<file path="src/rtl/chunked_borrow_subtractor.sv">
// rtl/chunked_borrow_subtractor.sv - multi-cycle subtractor, one C_WIDTH chunk per cycle with rippled borrow
// Optional zero flag output z_o: define CHUNKED_BORROW_SUBTRACTOR_ZERO_FLAG_EN.
module chunked_borrow_subtractor #(
  parameter int D_WIDTH = 64,
  parameter int C_WIDTH = 16
) (
  input  logic               clk_i,
  input  logic               rst_i,
  input  logic [D_WIDTH-1:0] a_i,
  input  logic [D_WIDTH-1:0] b_i,
  input  logic               c_i,
  input  logic               in_valid_i,
  output logic               in_ready_o,
  output logic [D_WIDTH-1:0] s_o,
  output logic               c_o,
`ifdef CHUNKED_BORROW_SUBTRACTOR_ZERO_FLAG_EN
  output logic               z_o,
`endif
  output logic               out_valid_o,
  input  logic               out_ready_i
);

  localparam int N     = D_WIDTH / C_WIDTH;
  localparam int CNT_W = (N > 1) ? $clog2(N) : 1;
  localparam logic [CNT_W-1:0] LAST_K = CNT_W'(N - 1);

  typedef enum logic [1:0] {IDLE, CALC, DONE} state_t;

  state_t             state_q, state_d;
  logic [D_WIDTH-1:0] a_q, a_d;
  logic [D_WIDTH-1:0] b_q, b_d;
  logic [D_WIDTH-1:0] s_q, s_d;
  logic               borrow_q, borrow_d;
  logic [CNT_W-1:0]   k_q, k_d;
  logic [C_WIDTH:0]   chunk_diff;
`ifdef CHUNKED_BORROW_SUBTRACTOR_ZERO_FLAG_EN
  logic               z_q, z_d;
`endif

  // Current chunk difference; the extra top bit goes high when the chunk result is negative (borrow out).
  always_comb begin
    chunk_diff = {1'b0, a_q[k_q*C_WIDTH +: C_WIDTH]}
               - {1'b0, b_q[k_q*C_WIDTH +: C_WIDTH]}
               - {{C_WIDTH{1'b0}}, borrow_q};
  end

  // Next-state and datapath updates for the IDLE/CALC/DONE sequence.
  always_comb begin
    state_d  = state_q;
    a_d      = a_q;
    b_d      = b_q;
    s_d      = s_q;
    borrow_d = borrow_q;
    k_d      = k_q;
`ifdef CHUNKED_BORROW_SUBTRACTOR_ZERO_FLAG_EN
    z_d      = z_q;
`endif
    case (state_q)
      IDLE: begin
        if (in_valid_i) begin
          a_d      = a_i;
          b_d      = b_i;
          borrow_d = c_i;
          k_d      = '0;
`ifdef CHUNKED_BORROW_SUBTRACTOR_ZERO_FLAG_EN
          z_d      = 1'b1;
`endif
          state_d  = CALC;
        end
      end
      CALC: begin
        s_d[k_q*C_WIDTH +: C_WIDTH] = chunk_diff[C_WIDTH-1:0];
        borrow_d = chunk_diff[C_WIDTH];
`ifdef CHUNKED_BORROW_SUBTRACTOR_ZERO_FLAG_EN
        z_d      = z_q & (chunk_diff[C_WIDTH-1:0] == '0);
`endif
        if (k_q == LAST_K) begin
          k_d     = '0;
          state_d = DONE;
        end else begin
          k_d     = k_q + 1'b1;
        end
      end
      DONE: begin
        if (out_ready_i) state_d = IDLE;
      end
      default: state_d = IDLE;
    endcase
  end

  // State and datapath registers; reset abandons any operation in flight.
  always_ff @(posedge clk_i or posedge rst_i) begin
    if (rst_i) begin
      state_q  <= IDLE;
      a_q      <= '0;
      b_q      <= '0;
      s_q      <= '0;
      borrow_q <= 1'b0;
      k_q      <= '0;
`ifdef CHUNKED_BORROW_SUBTRACTOR_ZERO_FLAG_EN
      z_q      <= 1'b0;
`endif
    end else begin
      state_q  <= state_d;
      a_q      <= a_d;
      b_q      <= b_d;
      s_q      <= s_d;
      borrow_q <= borrow_d;
      k_q      <= k_d;
`ifdef CHUNKED_BORROW_SUBTRACTOR_ZERO_FLAG_EN
      z_q      <= z_d;
`endif
    end
  end

  assign in_ready_o  = (state_q == IDLE);
  assign out_valid_o = (state_q == DONE);
  assign s_o         = s_q;
  assign c_o         = borrow_q;
`ifdef CHUNKED_BORROW_SUBTRACTOR_ZERO_FLAG_EN
  assign z_o         = z_q;
`endif

endmodule

</file>
<file path="config.mk">
export PLATFORM = ihp-sg13g2
export DESIGN_NAME = chunked_borrow_subtractor
export DESIGN_NICKNAME = d
export VERILOG_FILES = /design/src/rtl/chunked_borrow_subtractor.sv
export SDC_FILE = /design/constraint.sdc
export NUM_CORES = 1
export LEC_CHECK = 0
export BUFFER_PORTS_ARGS = -buffer_cell sg13g2_buf_4
export CAP_MARGIN = 40
export CORE_MARGIN = 20
export CORE_UTILIZATION = 45
export DETAILED_ROUTE_END_ITERATION = 6
export GPL_ROUTABILITY_DRIVEN = 0
export HOLD_SLACK_MARGIN = 0.02
export PLACE_DENSITY = 0.68
export SYNTH_ARGS = -nofsm -noshare
export SYNTH_HDL_FRONTEND = slang
export SYNTH_SLANG_ARGS = --single-unit
</file>
<file path="constraint.sdc">
create_clock -name clk_i -period 12 [get_ports clk_i]
set_input_delay 1.8 -clock clk_i [delete_from_list [all_inputs] [get_ports clk_i]]
set_output_delay 1.8 -clock clk_i [all_outputs]
set_load 0.01 [all_outputs]
</file>
Word-level counts from Yosys, hierarchy flattened
Index checks and enable logic that the tools add are counted.
W data, S select, Z words.
{"block": "op_classes", "n_reduce_logical": 5, "eq_ne": 6, "muxes": 10, "addsub": 4, "n_shift": 4}
{"operator": "$shiftx A64 B7 Y16", "count": 2}
{"operator": "$bwmux W64", "count": 1}
{"operator": "$shift A16 B34 Y64 const A", "count": 1}
{"operator": "$shiftx A16 B34 Y64", "count": 1}
{"operator": "$neg A6 Y34", "count": 1}
{"operator": "$sub A16 B16 Y17", "count": 1}
{"operator": "$sub A17 B1 Y17", "count": 1}
{"operator": "$mux W2", "count": 5}
{"operator": "$pmux W2 S3", "count": 1}
{"operator": "$eq A2 B2 Y1 const B", "count": 2}
{"operator": "$ne A2 B2 Y1 const B", "count": 2}
{"operator": "$pmux W2 S2", "count": 1}
{"operator": "$reduce_and A2 Y1", "count": 2}
{"operator": "$reduce_and A3 Y1", "count": 1}
{"operator": "$add A2 B1 Y2 const B", "count": 1}
{"operator": "$eq A2 B1 Y1 const B", "count": 1}
{"operator": "$logic_not A2 Y1", "count": 1}
{"operator": "$ne A2 B1 Y1 const B", "count": 1}
{"operator": "$pmux W1 S2", "count": 1}
{"operator": "$reduce_bool A2 Y1", "count": 1}
{"operator": "$mux W1", "count": 1}
{"block": "totals", "output_inout_bits": 67, "word_cells": 35, "inputBits": 133, "regBits": 197}

Depth between registers and ports, before layout
Gate-level depths: netlist of run 1.
{"block": "depth", "depth_word": 5, "ltp_mapped": 13, "ltp_nobuf": 9}

Least setup slack after synthesis of run 1
No wires, ideal clock.
{"block": "synth_path", "kind": "input to register", "start": "in in_valid_i", "end": "reg a_q[25]", "setup_slack_ps": 9410, "t_arrival_ps": 2468, "t_required_ps": 11878, "setup_ps": 122, "path_stages": 4, "cell_sequence": "nand2_1 -> buf_1 -> buf_1 -> mux2_1"}
{"block": "synth_via", "elab_chain_len": 1}
{"element": "start: declaration", "line": "12", "text": "input logic in_valid_i,"}
{"element": "$reduce_and A2 Y1 (no line)"}
{"element": "end signal: assignment", "line": "95", "text": "a_q <= '0;"}
{"element": "end signal: assignment", "line": "105", "text": "a_q <= a_d;"}
{"element": "end: declaration", "line": "30", "text": "logic [D_WIDTH-1:0] a_q, a_d;"}
No other way between the ends.
A chain may end at the register's enable or synchronous reset.

Worst setup path in the final report of run 1
{"block": "layout_path", "start": "in in_valid_i", "end": "reg b_q[2]"}
{"block": "layout_via", "elab_chain_len": 1}
{"element": "$reduce_and A2 Y1 (no line)"}
{"element": "end signal: assignment", "line": "96", "text": "b_q <= '0;"}
{"element": "end signal: assignment", "line": "106", "text": "b_q <= b_d;"}
{"element": "end: declaration", "line": "31", "text": "logic [D_WIDTH-1:0] b_q, b_d;"}
No other way between the ends.

==> impl_metrics.ini, run 1 <==
[sta]
skew_ps = 7.768
hold_violations = 0
maxSlewViolCount = 0
relSlewSlack_pct = 83.18
worst_slew_pin_slew_ps = 421.7
period_minus_slack_ps = 3070
fanout_violations = 1
fmax_ghz = 0.3258
fin_crit_sh_pct = 25.58
grt_setup_unrepaired = false
finalSetupViolCount = 0
tns_ps = 0

[floorplan]
core.rowCount = 50
io-pin-count = 200
taps = 0
dieArea_mm2 = 0.05526
start_util_pct = 46.49
die_w_um = 235.1
core_area_mm2 = 0.03683
die_h_um = 235.1

[detailed_routing]
drt-total-wl_um = 34720
route.detailed.drc = 0
antenna_left = 0
post_drt_wl_per_cell_um = 35.22
vias = 6247
drt_iter0_markers = 245
vias_per_cell = 6.336
first_pass_iters = 4

[clock_network]
cts_setup_buffers = 0
postCtsResizedCells = 0
clockRootBuffer = buf_8
cts_tree = built
clkSlewWorstSetupHoldPaths_ps = 30
htreeDepth = 5
cts_inserted_buffers = 49
insertion_delay_ps = 370
cts_hold_buf = 0
clk_path_buf_depth = 3
cts.sinks = 197

[status]
status = complete, but fails checks
violations = max-fanout violations

[critical_path]
slowest_stage = buf_1
crit_top_cell = buf_1
rrSetupSlack_ps = 9150
cp_slowest_stage_delay_ps = 260
crit_type = input port to flop
path_max_fanout = 8
arrival_ps = 3320
crit_path_start = in_valid_i
required_ps = 12250
reg2reg_from = k_q[0]
start_kind = input port
r2r-end = s_o[14]
reg2reg_depth = 12
crit_path_end = b_q[2]
cp-end-kind = flop
crit_chain = buf_4, nand2_1, buf_1, buf_1, buf_1, buf_1, buf_1, mux2_1

[global_route]
grt_max_degree = 17
grt_overflow = 0
grt_pass1_vias = 6991
grt_use_total_pct = 8.407
grt_pass1_wl_um = 52350
grt_antenna_before_repair = 0

[logic_synthesis]
synth_seq_cells = 197
syn_area_per_cell_um2 = 24.32
yosysUniqueCellTypes = 31
syn_nets = 837
yosysSeqAreaShare_pct = 56.36
postSynthCellCount = 704
synth_area_mm2 = 0.01712
yosys_warnings = 1

[placement]
dp_cells = 932
io_buffers = 199
dp_hpwl_um = 28290

[cells_and_area]
final_common_cell = buf_4
mostFrequentLayoutCells = buf_4, dfrbpq_1, mux2_1
final_cells = 986
diodes = 0
final_layout_size_suffix_gt1_share_pct = 25.25
nets = 1116
layout-area-overhead-vs-synth_pct = 25.68

[min_path]
hp-class = flop to flop

[job]
max_cap_violations = 0
-- critical path: cells and delay by family --
kind	cells	cell delay [ps]
mux	1	210
simple gates	1	150
buf+inv	6	1160
-- cells by family after synthesis --
family	share of synthesized area (%)
multiplexers	25.87
AO/OA/AOI/OAI	3.283
buffers and inverters	3.581
XOR/XNOR	2.797
flip-flops	56.36
AND/OR/NAND/NOR	8.106
-- flip-flops by register name, summed over array words and instances, names as in the netlist --
register and count:
a_q 64, b_q 64, c_o 1, k_q 2
s_o 64, state_q 2
-- metrics by stage --
step                      setup slack, ps  util, %  instance area (µm²)  hold slack (ps)
after floorplan                      6652        -                17120            287.7
after global placement               8632    54.28                19990            280.7
after detailed placement             8547    54.28                19990            290.7
after CTS                            8955    58.43                21520            299.7
after global routing                 8825    58.43                21520            316.1
final                                8930    58.43                21520            295.9
-- worst min path at each step --
| stage | depth (start not counted) | end | from | slack, ps |
|---|---|---|---|---|
| floorplan | 2 | s_o[10] | s_o[10] | 290 |
| detailed placement | 2 | s_o[10] | s_o[10] | 290 |
| global placement | 2 | s_o[10] | s_o[10] | 280 |
| CTS | 2 | s_o[10] | s_o[10] | 300 |
| global route | 2 | s_o[56] | s_o[56] | 320 |
| finish | 2 | s_o[10] | s_o[10] | 300 |
-- area by class of cell --
type	instances	area [µm²]
Timing Repair Buffer	276	3447
Clock buffer	49	1504
Fill cell	1791	15310
Sequential cell	197	9651
Multi-Input combinational cell	453	6860
Inverter	6	32.66
Clock inverter	5	27.22
-- layer usage --
| layer | GRT usage, % | routed length [µm] |
|---|---|---|
| Metal2 | 19.55 | 17750 |
| Metal3 | 14.50 | 16570 |
| Metal4 | 0.07935 | 409 |
| Metal5 | 0 | 0 |
-- synth_stat cells --
| cell type | number | area (µm²) |
|---|---|---|
| dfrbpq_1 | 197 | 9651 |
| mux2_1 | 177 | 3211 |
| buf_1 | 37 | 268.5 |
| nand2_1 | 35 | 254.0 |
| mux4_1 | 32 | 1219 |
| nor2_1 | 29 | 210.5 |
| nand2b_1 | 27 | 244.9 |
| xnor2_1 | 23 | 333.8 |
| o21ai_1 | 20 | 181.4 |
| a21oi_1 | 15 | 136.1 |
| nand3_1 | 12 | 108.9 |
| nor2b_1 | 10 | 90.72 |
| xor2_1 | 10 | 145.2 |
| a221oi_1 | 8 | 116.1 |
| nand4_1 | 8 | 87.09 |
| a22oi_1 | 7 | 75.94 |
| and2_1 | 7 | 63.50 |
| nor3_1 | 7 | 63.50 |
| inv_1 | 6 | 32.66 |
| buf_16 | 5 | 226.8 |
| and3_1 | 4 | 50.80 |
| nand3b_1 | 4 | 50.80 |
| nor4_1 | 4 | 43.55 |
| or2_1 | 4 | 36.29 |
| or4_1 | 4 | 58.06 |
| a21o_1 | 3 | 38.10 |
| buf_4 | 3 | 43.55 |
| buf_2 | 2 | 18.14 |
| or3_1 | 2 | 25.40 |
| a21oi_2 | 1 | 14.52 |
| buf_8 | 1 | 23.59 |
Power of run 1 is not shown: default switching activity piles up to over one toggle a cycle in this logic, so the estimate is an artifact.
==> inputs of run 2 (changes only) <==
clock period = 3.1 ns   (was 12 ns; I/O delays follow)
==> run 2 against run 1 <==
Net effect: count of clock-buffer cells in the layout did not move; the flow still finishes with violations (max-fanout violations); core utilization increased by 0.20 points; via count increased by 0.54%; flip-flop and latch count is the same; worst hold slack worse by 22 ps; die area unchanged; non-clock buffer count up 8; first-iteration DRC count rose by 3.7%; clock skew increased by 12 ps; highest routed layer unchanged; register-to-register slack worse by 8600 ps.
==> impl_metrics.ini, run 2 (synthesis results as in run 1) <==
[status]
status = complete, but fails checks
violations = max-fanout violations

[detailed_routing]
wl_metal2_um = 17750
antenna_left = 0
vias_per_cell = 6.319
first_pass_iters = 4
drt_iter0_markers = 254
post_drt_wl_per_cell_um = 34.75
routed-wl-metal4_um = 303
dr_wl_metal3_um = 16490
route.detailed.drc = 0
vias = 6281
drt-total-wl_um = 34540

[sta]
skew_ps = 19.91
relSlewSlack_pct = 87.29
fanout_violations = 1
fin_crit_sh_pct = 81.52
finalSetupViolCount = 0
maxSlewViolCount = 0
fmax_ghz = 0.3957
grt_setup_unrepaired = false
period_minus_slack_ps = 2527
tns_ps = 0
hold_violations = 0
worst_slew_pin_slew_ps = 318.6

[min_path]
whs_path_depth = 2
min_to = b_q[54]
hp-class = input port to flop
min-delay-start = b_i[54]

[critical_path]
crit_type = flop to flop
reg2reg_depth = 11
reg2reg_from = k_q[0]
r2r-end = s_o[14]
arrival_ps = 2790
cp-end-kind = flop
start_kind = flop
path_max_fanout = 8
required_ps = 3360
rrSetupSlack_ps = 570

[global_route]
grt_pass1_wl_um = 52050
grt_antenna_before_repair = 0
grt_max_degree = 17
grt_pass1_vias = 6962
use_metal3_pct = 14.28
use_metal2_pct = 19.41
use_metal4_pct = 0
grt_use_total_pct = 8.295
grt_overflow = 0
busiest_layer = Metal2

[cells_and_area]
num-fill-cells = 1750
nets = 1124
diodes = 0
multi_input_area_mm2 = 0.006860
final_common_cell = buf_4
regArea_mm2 = 0.009651
final_layout_size_suffix_gt1_share_pct = 25.65
layout-area-overhead-vs-synth_pct = 26.12
mostFrequentLayoutCells = buf_4, dfrbpq_1, mux2_1

[clock_network]
cts_hold_buf = 0
cts.sinks = 197
cts_setup_buffers = 0
clockRootBuffer = buf_8
insertion_delay_ps = 380
htreeDepth = 5
cts_inserted_buffers = 49
postCtsResizedCells = 0
clkSlewWorstSetupHoldPaths_ps = 30
cts_tree = built
clk_path_buf_depth = 3

[job]
max_cap_violations = 0

[floorplan]
core.rowCount = 50
io-pin-count = 200
taps = 0
die_w_um = 235.1
core_area_mm2 = 0.03683
start_util_pct = 46.49
dieArea_mm2 = 0.05526
die_h_um = 235.1

[placement]
io_buffers = 199
dp_hpwl_um = 28300
[run 2: changes by cell type in the layout (fill, tap and decap cells not counted)]
cell and change:
buf_2 +4, buf_1 +3, inv_1 -1, buf_4 +1, inv_2 +1
[run 2: worst max path at each step]
| stage | from | to | slack [ps] |
|---|---|---|---|
| 4_1_cts | k_q[0] | s_o[14] | 560 |
| 5_1_grt | k_q[0] | s_o[62] | 400 |
| 3_3_place_gp | k_q[0] | s_o[14] | 690 |
| 3_5_place_dp | k_q[0] | s_o[14] | 560 |
| 6_report | k_q[0] | s_o[14] | 570 |
| 2_1_floorplan | rst_i | a_q[0] | 730 |
[run 2: critical path: stages, from the launching register on]
cell and delay (ps):
dfrbpq_1 300, buf_1 310, mux4_1 340, nand2b_1 240, nor2_1 110, o21ai_1 90
a22oi_1 160, a21oi_2 140, a22oi_1 150, buf_1 210, xnor2_1 210, mux2_1 140
[run 2: through the flow]
step / cell area [µm²] / hold slack (ps) / instances / worst slack, ps / utilization [%]
4_1_cts: 21600 / 256.0 / 994 / 557.9 / 58.64
5_1_grt: 21600 / 205.0 / 994 / 397.5 / 58.64
2_1_floorplan: 17130 / 287.7 / 704 / 730.7 / -
6_report: 21600 / 274.2 / 994 / 572.9 / 58.64
3_3_place_gp: 20070 / 278.5 / 940 / 688.8 / 54.48
3_5_place_dp: 20070 / 290.9 / 940 / 560.7 / 54.48
[run 2: layout make-up]
cell class                 instances  area share (%)
timing repair buffer             284           16.30
clock buffer                      49           6.965
inverter                           6          0.1596
multi-input combinational        453           31.77
sequential                       197           44.69
clock inverter                     5          0.1260
[run 2: routing by layer]
metal	vias to the layer above	part of all wire (%)
Metal4	0	0.88
Metal2	2905	51
Metal5	-	0
Metal1	3306	-
Metal3	70	48
Power of run 2 is left out for the same reason.
==> inputs of run 3 (changes only) <==
PLACE_DENSITY = 0.71   (was 0.68)
clock period = 2.16 ns   (was 3.1 ns; I/O delays follow)
==> run 3 against run 2 <==
Net effect: the run still ends with max-fanout violations unresolved; via count fell by 0.88%; routed wire length fell by 2.9%; core utilization rose by 0.98 points; non-clock buffer count rose by 33; worst hold slack got worse by 130 ps; count of clock-buffer cells in the layout did not move; critical path type unchanged; largest cell class unchanged; highest routed layer is now Metal5.
==> impl_metrics.ini, run 3 (synthesis results as in run 1) <==
[floorplan]
io-pin-count = 200
taps = 0
core.rowCount = 50
core_area_mm2 = 0.03683
die_w_um = 235.1
die_h_um = 235.1
dieArea_mm2 = 0.05526
start_util_pct = 46.49

[critical_path]
start_kind = flop
crit_path_end = s_o[61]
r2r-end = s_o[61]
cp_slowest_stage_delay_ps = 260
rrSetupSlack_ps = 150
cp_num_cells = 12
crit_chain = buf_8, buf_8, mux4_1, nand2b_1, nand4_1, a221oi_1, or4_1, o21ai_1, mux2_1, nand4_1, buf_4, o21ai_1
arrival_ps = 2250
slowest_stage = mux4_1
path_max_fanout = 8
crit_path_start = k_q[0]
required_ps = 2400
cp.buffers_inverters = 3
cp-end-kind = flop
reg2reg_depth = 12
crit_family = simple AND/OR/NAND/NOR gates
reg2reg_from = k_q[0]
crit_type = flop to flop

[sta]
fmax_ghz = 0.4970
hold_violations = 0
worst_slew_pin_slew_ps = 295.1
finalSetupViolCount = 0
fin_crit_sh_pct = 93.15
skew_ps = 7.214
fanout_violations = 1
setup_ws_ps = 148.1
grt_setup_unrepaired = false
maxSlewViolCount = 0
period_minus_slack_ps = 2012
relSlewSlack_pct = 88.23

[placement]
io_buffers = 199
dp_cells = 964
dp_slack_ps = -23.23
dp_hpwl_um = 27060

[detailed_routing]
vias = 6226
vias_per_cell = 6.062
drt_iter0_markers = 238
first_pass_iters = 4
route.detailed.drc = 0
drt-total-wl_um = 33550
post_drt_wl_per_cell_um = 32.66
antenna_left = 0

[global_route]
grt_max_degree = 17
grt_pass1_vias = 7026
grt_use_total_pct = 8.099
grt_pass1_wl_um = 50640
grt_overflow = 0
grt_antenna_before_repair = 0

[cells_and_area]
mostFrequentLayoutCells = buf_4, dfrbpq_1, mux2_1
final_util_pct = 59.62
num-fill-cells = 1779
regArea_mm2 = 0.009653
final_layout_size_suffix_gt1_share_pct = 26.68
final_common_cell = buf_4
nets = 1157
layout-area-overhead-vs-synth_pct = 28.23
multi_input_area_mm2 = 0.006862
diodes = 0
final_cells = 1027

[clock_network]
cts.sinks = 197
cts_hold_buf = 0
cts_inserted_buffers = 49
cts_tree = built
insertion_delay_ps = 370
clkSlewWorstSetupHoldPaths_ps = 30
clockRootBuffer = buf_8
htreeDepth = 5
clk_path_buf_depth = 3

[job]
max_cap_violations = 0

[status]
violations = max-fanout violations
status = complete, but fails checks

[min_path]
hp-class = input port to flop
## run 3: changes by cell type in the layout (fill, tap and decap cells not counted)
cell      previous run  this run
buf_1               80        96
dfrbpq_1           197       196
and2_2               0         1
inv_4                0         1
dfrbpq_2             0         1
buf_2                4        14
inv_2                1         0
buf_4              200       202
buf_8               33        38
and2_1               7         6
## run 3: layer usage
metal / wire length [µm] / share of wire [%] / GRT usage [%] / up-vias
Metal1: - / - / - / 3368
Metal2: 16600 / 49 / 18.08 / 2799
Metal3: 16610 / 50 / 14.62 / 57
Metal4: 321 / 0.96 / 0 / 2
Metal5: 13 / 0.039 / 0 / -
## run 3: stage by stage
step / hold WS (ps) / area [µm²] / setup TNS (ps)
CTS: 112.8 / 21880 / 0
detailed placement: 278.7 / 20310 / -48.74
floorplan: 287.7 / 17130 / 0
finish: 142.7 / 21960 / 0
global route: 105.2 / 21960 / 0
global placement: 279.1 / 20310 / 0
## run 3: what timing repair did
action / CTS / global route
pin swaps: 1 / 10
setup buffers: 2 / 7
endpoints found under the setup margin: 7 / 19
gates resized for setup: 0 / 6
## run 3: area by class of cell
type / instances / share of cell area, %
Clock inverter: 5 / 0.1239
Inverter: 6 / 0.1735
Multi-Input combinational cell: 453 / 31.25
Timing Repair Buffer: 317 / 17.64
Sequential cell: 197 / 43.96
Clock buffer: 49 / 6.850
## run 3: how the worst min path moves through the flow
| stage | startpoint | endpoint | slack (ps) | depth (start not counted) |
|---|---|---|---|---|
| 6_report | a_i[29] | a_q[29] | 140 | 2 |
| 5_1_grt | b_i[37] | b_q[37] | 110 | 2 |
| 4_1_cts | b_i[46] | b_q[46] | 110 | 2 |
| 3_5_place_dp | s_o[13] | s_o[13] | 280 | 2 |
| 3_3_place_gp | s_o[10] | s_o[10] | 280 | 2 |
| 2_1_floorplan | s_o[10] | s_o[10] | 290 | 2 |
## run 3: worst reg2reg max path, stage delays in order, from the launching register on
cell      delay (ps)
dfrbpq_1         190
buf_8            110
buf_8            100
mux4_1           260
nand2b_1          70
nand4_1          170
a221oi_1         260
or4_1            170
o21ai_1           90
mux2_1           160
nand4_1          100
buf_4            110
o21ai_1           80
Power of run 3 is left out for the same reason.
